--- config.mk ---
export PLATFORM = asap7
export DESIGN_NAME = fft_bitrev_reorder
export DESIGN_NICKNAME = d
export VERILOG_FILES = /design/src/rtl/complex_pkg.sv /design/src/rtl/fft_pingpong_ram.sv /design/src/rtl/fft_bitrev_reorder.sv
export SDC_FILE = /design/constraint.sdc
export NUM_CORES = 2
export LEC_CHECK = 0
export BUFFER_PORTS_ARGS = -buffer_cell BUFx2_ASAP7_75t_R
export CAP_MARGIN = 10
export CORE_ASPECT_RATIO = 1.5
export CORE_MARGIN = 3
export CORE_UTILIZATION = 45
export CORNER = BC
export DETAILED_ROUTE_END_ITERATION = 8
export PLACE_DENSITY = 0.65
export RECOVER_POWER = 25
export SYNTH_ARGS = -nofsm -noshare
export SYNTH_HDL_FRONTEND = slang
export SYNTH_HIERARCHICAL = 1
export SYNTH_MINIMUM_KEEP_SIZE = 0
export SYNTH_SLANG_ARGS = --single-unit
export TNS_END_PERCENT = 20
--- constraint.sdc ---
# times in ps, capacitances in fF
create_clock -name clk -period 380 [get_ports clk]
set_clock_uncertainty 20 [all_clocks]
set_input_delay 19 -clock clk [delete_from_list [all_inputs] [get_ports clk]]
set_output_delay 19 -clock clk [all_outputs]
set_load 2 [all_outputs]
--- src/rtl/complex_pkg.sv ---
// Shared complex-sample types and helpers for the FFT datapath.
// complex_t is the default-width complex word {re, im}; blocks with a
// different component width declare their own packed [0:1][W-1:0] type.
package complex_pkg;

   localparam int CPLX_WIDTH = 32;

   // Complex sample: element 0 is the real part, element 1 the imaginary part.
   typedef logic signed [0:1][CPLX_WIDTH-1:0] complex_t;

   // Widest index that bitrev can reverse.
   localparam int BITREV_MAX_WIDTH = 32;

   // Reverse the low 'width' bits of 'value'. Bits above 'width' are ignored
   // and the result is zero above 'width'. Shared by the input and output
   // reorder blocks.
   function automatic logic [31:0] bitrev(input logic [31:0] value, input int width);
      logic [31:0] result;
      logic [31:0] shifter;
      result  = '0;
      shifter = value;
      for (int i = 0; i < BITREV_MAX_WIDTH; i++) begin
         if (i < width) begin
            result = {result[30:0], shifter[0]};
         end
         shifter = shifter >> 1;
      end
      return result;
   endfunction

endpackage

--- src/rtl/fft_pingpong_ram.sv ---
// Two-bank sample store for the output reorder buffer. One synchronous
// write port and one asynchronous read port; the top address bit selects
// the bank, the remaining bits the word within the bank.
module fft_pingpong_ram #(
   parameter int ADDR_W = 6,
   parameter int WIDTH  = 64
) (
   input  logic              clk,
   input  logic              we,
   input  logic [ADDR_W-1:0] waddr,
   input  logic [WIDTH-1:0]  wdata,
   input  logic [ADDR_W-1:0] raddr,
   output logic [WIDTH-1:0]  rdata
);

   localparam int DEPTH = 1 << ADDR_W;

   logic [WIDTH-1:0] mem [DEPTH];

   // Write port: store the incoming word on the clock edge it is accepted.
   always_ff @(posedge clk) begin
      if (we) begin
         mem[waddr] <= wdata;
      end
   end

   // Read is combinational so the top can register the word straight into
   // its output stage on the same edge the read counter advances.
   assign rdata = mem[raddr];

endmodule

--- src/rtl/fft_bitrev_reorder.sv ---
// Output reorder buffer at the tail of the FFT pipeline. Frames arrive in
// bit-reversed order; each sample is written at the bit-reversed address of
// its arrival index so the reader can walk a bank linearly and emit natural
// order. Two banks ping-pong: one fills while the other drains through a
// ready/valid output register.
module fft_bitrev_reorder
   import complex_pkg::*;
#(
   parameter int N          = 32,
   parameter int DATA_WIDTH = 32
) (
   input  logic                               clk,
   input  logic                               rst,
   input  logic signed [0:1][DATA_WIDTH-1:0]  din,
   input  logic                               in_valid,
   output logic                               in_ready,
   output logic signed [0:1][DATA_WIDTH-1:0]  dout,
   output logic                               out_valid,
   input  logic                               out_ready,
   output logic                               overflow
);

   localparam int LOG2_N = $clog2(N);
   localparam int WORD_W = 2 * DATA_WIDTH;
   localparam logic [LOG2_N-1:0] LAST_IDX = LOG2_N'(N - 1);

   // Writer state
   logic              wr_bank_reg;
   logic [LOG2_N-1:0] wr_cnt_reg;
   logic              overflow_reg;

   // Reader state
   logic              rd_bank_reg;
   logic [LOG2_N-1:0] rd_cnt_reg;
   logic [WORD_W-1:0] dout_reg;
   logic              out_valid_reg;

   // Bank occupancy: set by the writer on frame completion, cleared by the
   // reader when the last word of the bank enters the output register.
   logic [1:0]        full_reg;
   logic [1:0]        full_next;

   logic              accept;
   logic              load;
   logic              wr_last;
   logic              rd_last;
   logic [LOG2_N-1:0] wr_addr_rev;
   logic [WORD_W-1:0] rd_word;

   // in_ready depends only on registered state, never on in_valid.
   assign in_ready    = !full_reg[wr_bank_reg];
   assign accept      = in_valid && in_ready;
   // The output register reloads when empty or being drained this edge.
   assign load        = (!out_valid_reg || out_ready) && full_reg[rd_bank_reg];
   assign wr_last     = accept && (wr_cnt_reg == LAST_IDX);
   assign rd_last     = load && (rd_cnt_reg == LAST_IDX);
   assign wr_addr_rev = LOG2_N'(bitrev(32'(wr_cnt_reg), LOG2_N));

   assign dout      = dout_reg;
   assign out_valid = out_valid_reg;
   assign overflow  = overflow_reg;

   fft_pingpong_ram #(
      .ADDR_W (LOG2_N + 1),
      .WIDTH  (WORD_W)
   ) u_ram (
      .clk   (clk),
      .we    (accept),
      .waddr ({wr_bank_reg, wr_addr_rev}),
      .wdata (din),
      .raddr ({rd_bank_reg, rd_cnt_reg}),
      .rdata (rd_word)
   );

   // Next full flags; writer and reader never finish the same bank on one
   // edge because a bank being written is never full.
   always_comb begin
      full_next = full_reg;
      if (wr_last) begin
         full_next[wr_bank_reg] = 1'b1;
      end
      if (rd_last) begin
         full_next[rd_bank_reg] = 1'b0;
      end
   end

   // Bank occupancy flags.
   always_ff @(posedge clk) begin
      if (!rst) begin
         full_reg <= 2'b00;
      end else begin
         full_reg <= full_next;
      end
   end

   // Writer: advance the arrival index, switch banks at frame end, and
   // latch a sticky flag for any sample offered while the bank is full.
   always_ff @(posedge clk) begin
      if (!rst) begin
         wr_bank_reg  <= 1'b0;
         wr_cnt_reg   <= '0;
         overflow_reg <= 1'b0;
      end else begin
         if (accept) begin
            wr_cnt_reg <= wr_cnt_reg + 1'b1;
            if (wr_last) begin
               wr_bank_reg <= !wr_bank_reg;
            end
         end
         if (in_valid && !in_ready) begin
            overflow_reg <= 1'b1;
         end
      end
   end

   // Reader: move the next natural-order word into the output register,
   // or drop out_valid once the held word is taken and nothing is ready.
   always_ff @(posedge clk) begin
      if (!rst) begin
         rd_bank_reg   <= 1'b0;
         rd_cnt_reg    <= '0;
         dout_reg      <= '0;
         out_valid_reg <= 1'b0;
      end else begin
         if (load) begin
            dout_reg      <= rd_word;
            out_valid_reg <= 1'b1;
            rd_cnt_reg    <= rd_cnt_reg + 1'b1;
            if (rd_last) begin
               rd_bank_reg <= !rd_bank_reg;
            end
         end else if (out_ready) begin
            out_valid_reg <= 1'b0;
         end
      end
   end

endmodule

==> Flow_metrics.wiki <==
{| class="wikitable"
! Metric !! Value
|-
| Maximum clock rate || 2580 MHz
|-
| Tightest Pin Transition || 286 ps
|-
| Worst slack after detailed placement || 1.12 ps
|-
| Violated checks || negative setup slack
|-
| Worst IR drop on VDD || 7.81 mV
|-
| Fraction of layout cells with a size suffix above 1 || 0.232
|-
| PnR Total Power || 34.5 mW
|-
| Final slew viol count || 0
|-
| Kind of capture point of the worst setup path || register
|-
| Post-route antenna net violation count || 0
|-
| RSZ-0062 raised after global routing || true
|-
| Number of setup violations in the final report || 22
|-
| Max-cap violation count || 0
|-
| Wire length of the first global-routing pass || 113 mm
|-
| Initial core utilization || 0.453
|-
| Number of design rule violations left after detail routing || 0
|-
| Crit-path max cell delay || 50 ps
|-
| DRT Wirelength || 82.5 mm
|-
| Data required time of the critical path || 465 ps
|-
| CTS H-tree depth || 4
|-
| Number of design-rule violations left by the first detailed-router iteration || 5248
|-
| Number of clock sinks || 4176
|-
| Count of boundary I/O pins || 135
|-
| Critical path fanouts, max || 40
|-
| Via density per instance || 8.66
|-
| Power density of the placed cells || 11800 nW/µm²
|-
| Largest net degree at the start of global routing || 65
|-
| Overall routing resource usage || 0.132
|-
| Count of endpoints failing hold in the final timing report || 0
|-
| Worst path most repeated cell || OA211x2_ASAP7_75t_R
|-
| Seq cells post-synth || 4176
|-
| Number of synthesis warnings || 33
|-
| Number of distinct library cells after synthesis || 34
|-
| Reported leakage power || 2060 nW
|-
| Total placed cells including tap cells || 21965
|-
| Crit path time final || 388 ps
|-
| Routability congestion estimate from global placement || 0.593
|-
| Pre-antenna DRT Iters || 6
|-
| Category of cells accounting for the largest share of critical-path delay || compound AO/OA/AOI/OAI gates
|-
| Average footprint of a synthesized cell || 0.126 µm²
|-
| Worst Hold Class || primary input to register
|-
| Final antenna diode count || 0
|-
| Insertion delay of the later-clocked pin in the worst-skew pair || 117 ps
|-
| Die Area || 7110 µm²
|-
| CTS Buf Count || 195
|-
| Final net count || 21814
|-
| Cell-by-cell listing of the critical path || INVx3 > BUFx24 > BUFx6f > OA211x2 > AOI211x1 > OR4x1 > AND3x1 > OA211x2 > OR2x2 > OA211x2
|-
| Critical path start-end classification || register to register
|-
| CTS root buffer || BUFx24_ASAP7_75t_R
|-
| Relative max-transition margin || 0.107
|-
| Post-Layout Cell Count || 22964
|-
| Core utilization of the finished layout || 0.480
|-
| Final critical-path share of the clock period || 1.02
|-
| Syn-to-layout area delta || 6.05%
|-
| Number of global-route vias before repair || 166239
|-
| WP data arrival || 473 ps
|-
| Clock tree from TritonCTS || built
|-
| Vertical die dimension || 102 µm
|-
| CTS Buffer Depth || 4
|-
| Placed wire-length estimate || 52.5 mm
|-
| Sum of overflow across all layers after global routing || 0
|-
| Number of flip-flops in the largest register || 4096
|-
| Number of instances in the synthesized netlist || 21807
|-
| Num rows || 353
|-
| Post-Synthesis Net Count || 21875
|-
| Master of the slowest instance on the critical path || OA211x2_ASAP7_75t_R
|-
| Post-synthesis instance area || 2750 µm²
|-
| Result of the run || finished, violations left
|-
| Fraction of the yosys area taken by sequential cells || 0.442
|-
| Chip Width || 69.9 µm
|-
| Count of vias placed by the detailed router || 198782
|-
| Standard cell core area || 6080 µm²
|-
| Launching element type of the critical path || register
|-
| Number of buffers and inverters on the critical path || 3
|-
| Port bufs || 134
|-
| Fin worst setup slack || -7.88 ps
|-
| Average detailed-routed wire length per instance || 3.59 µm
|-
| Clock-pin slew on the worst setup and hold paths || 25 ps
|}
kinds of logic (layout without fill, tap and decap cells):
family	count (synthesis)	after routing	synth area share
flops	4176	4176	0.442
simple gates	6971	6972	0.224
xor+xnor	1	1	0.0000583
compound gates	6843	6843	0.248
buf+inv	3816	3911	0.0850
routing by layer:
metal	wire length [µm]	vias up	share of wire	GRT usage
M1	-	72011	-	-
M2	29200	112462	0.35	0.299
M3	41600	13279	0.50	0.286
M4	9320	1004	0.11	0.0278
M5	2320	22	0.028	0.0233
M6	20	4	0.00024	0
M7	13	-	0.00016	0.000161
stage by stage:
stage | TNS [ps] | hold slack (ps) | cell area (µm²)
after floorplan | 0 | 12.0 | 2750
after global placement | 0 | 24.7 | 2760
after detailed placement | 0 | 25.0 | 2760
after CTS | 0 | 0.0182 | 2920
after global routing | -60.5 | 18.8 | 2920
final | -56.9 | 24.0 | 2920
worst register-to-register path: stages, from the launching register on:
cell and delay (ps):
DFFHQNx1_ASAP7_75t_R 49, INVx3_ASAP7_75t_R 14, BUFx24_ASAP7_75t_R 26, BUFx6f_ASAP7_75t_R 86, OA211x2_ASAP7_75t_R 76, AOI211x1_ASAP7_75t_R 12, OR4x1_ASAP7_75t_R 18, AND3x1_ASAP7_75t_R 22
OA211x2_ASAP7_75t_R 20, OR2x2_ASAP7_75t_R 14, OA211x2_ASAP7_75t_R 19
final cells by class:
class | count | area, µm²
repair inverters | 1 | 0.0583
flip-flops and latches | 4176 | 1220
fillers | 29999 | 3160
repair buffers | 1909 | 182
clock inverters | 40 | 5.72
clock buffers | 314 | 105
multi-input cells | 13816 | 1300
well taps | 1061 | 30.9
inverters | 1647 | 72.5
timing repair:
item / in CTS / in global routing
cloned: 0 / 2
hold buffers: 636 / 0
endpoints found under the hold margin: 4176 / 0
resized for setup: 1 / 14
setup buffers: 2 / 6
pin swaps: 0 / 6
setup endpoints to repair: 1 / 56
power by group:
part	switching, mW	internal (mW)
sequential	0.360	17.3
combinational	1.08	1.43
clock	6.02	8.27
cell usage in the layout, fill, tap and decap left out, types with 3 or more instances in the layout:
master                    synthesis  routed
OR5x1_ASAP7_75t_R                24      24
INVx1_ASAP7_75t_R              1643    1638
OA211x2_ASAP7_75t_R            1907    1907
AND2x6_ASAP7_75t_R                0       4
AND4x2_ASAP7_75t_R                0       8
DFFHQNx1_ASAP7_75t_R           4176    4175
CKINVDCx12_ASAP7_75t_R            0       3
AND2x2_ASAP7_75t_R              290     232
OA22x2_ASAP7_75t_R                6       6
BUFx24_ASAP7_75t_R                0     211
AND4x1_ASAP7_75t_R               17       9
AO221x1_ASAP7_75t_R              12      11
NOR2x1_ASAP7_75t_R             4103    4101
AND3x1_ASAP7_75t_R               94      93
AO21x1_ASAP7_75t_R             4382    4382
NAND2x1_ASAP7_75t_R            1665    1659
OA21x2_ASAP7_75t_R              200     200
OR3x1_ASAP7_75t_R                39      39
BUFx12f_ASAP7_75t_R               1       3
NAND2x2_ASAP7_75t_R               0       6
OA33x2_ASAP7_75t_R               34      34
BUFx6f_ASAP7_75t_R               15     421
OAI21x1_ASAP7_75t_R              24      24
AO33x2_ASAP7_75t_R               49      49
BUFx4f_ASAP7_75t_R                7      43
AO32x1_ASAP7_75t_R                9       9
INVx6_ASAP7_75t_R                 0       4
INVx3_ASAP7_75t_R                 0      25
AND5x1_ASAP7_75t_R                3       3
BUFx12_ASAP7_75t_R                0      28
INVx5_ASAP7_75t_R                 0       5
OR2x2_ASAP7_75t_R               303     303
OR4x1_ASAP7_75t_R               431     431
BUFx2_ASAP7_75t_R              2009     808
BUFx3_ASAP7_75t_R               137     709
AOI21x1_ASAP7_75t_R               7       7
CKINVDCx5p33_ASAP7_75t_R          0       4
AND2x4_ASAP7_75t_R                2      57
AOI211x1_ASAP7_75t_R            209     209
INVx8_ASAP7_75t_R                 0       6
Yosys cell counts:
master                count  area share
BUFx12f_ASAP7_75t_R       1    0.000095
OA22x2_ASAP7_75t_R        6     0.00032
OA33x2_ASAP7_75t_R       34      0.0018
AO31x2_ASAP7_75t_R        2     0.00017
OR5x1_ASAP7_75t_R        24      0.0010
AND2x4_ASAP7_75t_R        2     0.00011
OR3x1_ASAP7_75t_R        39      0.0012
NOR2x1_ASAP7_75t_R     4103        0.13
BUFx3_ASAP7_75t_R       137      0.0044
INVx1_ASAP7_75t_R      1643       0.026
AO21x1_ASAP7_75t_R     4382        0.14
OA222x2_ASAP7_75t_R       1    0.000064
AOI211x1_ASAP7_75t_R    209       0.013
AOI21x1_ASAP7_75t_R       7     0.00030
DFFHQNx1_ASAP7_75t_R   4176        0.44
AND4x1_ASAP7_75t_R       17     0.00063
XNOR2x2_ASAP7_75t_R       1    0.000058
AND2x2_ASAP7_75t_R      290      0.0092
BUFx6f_ASAP7_75t_R       15     0.00079
NAND2x1_ASAP7_75t_R    1665       0.053
AND5x1_ASAP7_75t_R        3     0.00013
AO221x1_ASAP7_75t_R      12     0.00064
OA31x2_ASAP7_75t_R        1    0.000079
OR4x1_ASAP7_75t_R       431       0.016
AO32x1_ASAP7_75t_R        9     0.00038
AO33x2_ASAP7_75t_R       49      0.0026
BUFx2_ASAP7_75t_R      2009       0.053
INVx2_ASAP7_75t_R         4    0.000085
BUFx4f_ASAP7_75t_R        7     0.00030
OA211x2_ASAP7_75t_R    1907       0.081
OA21x2_ASAP7_75t_R      200      0.0074
OR2x2_ASAP7_75t_R       303      0.0096
AND3x1_ASAP7_75t_R       94      0.0030
OAI21x1_ASAP7_75t_R      24      0.0010
final timing paths:
| path | startpoint | endpoint | slack (ps) | cells after the start |
|---|---|---|---|---|
| max | rd_cnt_reg[1] | dout[4] | -8 | 10 |
| min | din[17] | u_ram/mem[30][17] | 24 | 8 |
| max reg2reg | rd_cnt_reg[1] | dout[4] | -8 | 10 |
| min reg2reg | wr_bank_reg | wr_bank_reg | 26 | 1 |
No activity file was read; power rests on OpenSTA's default activity.
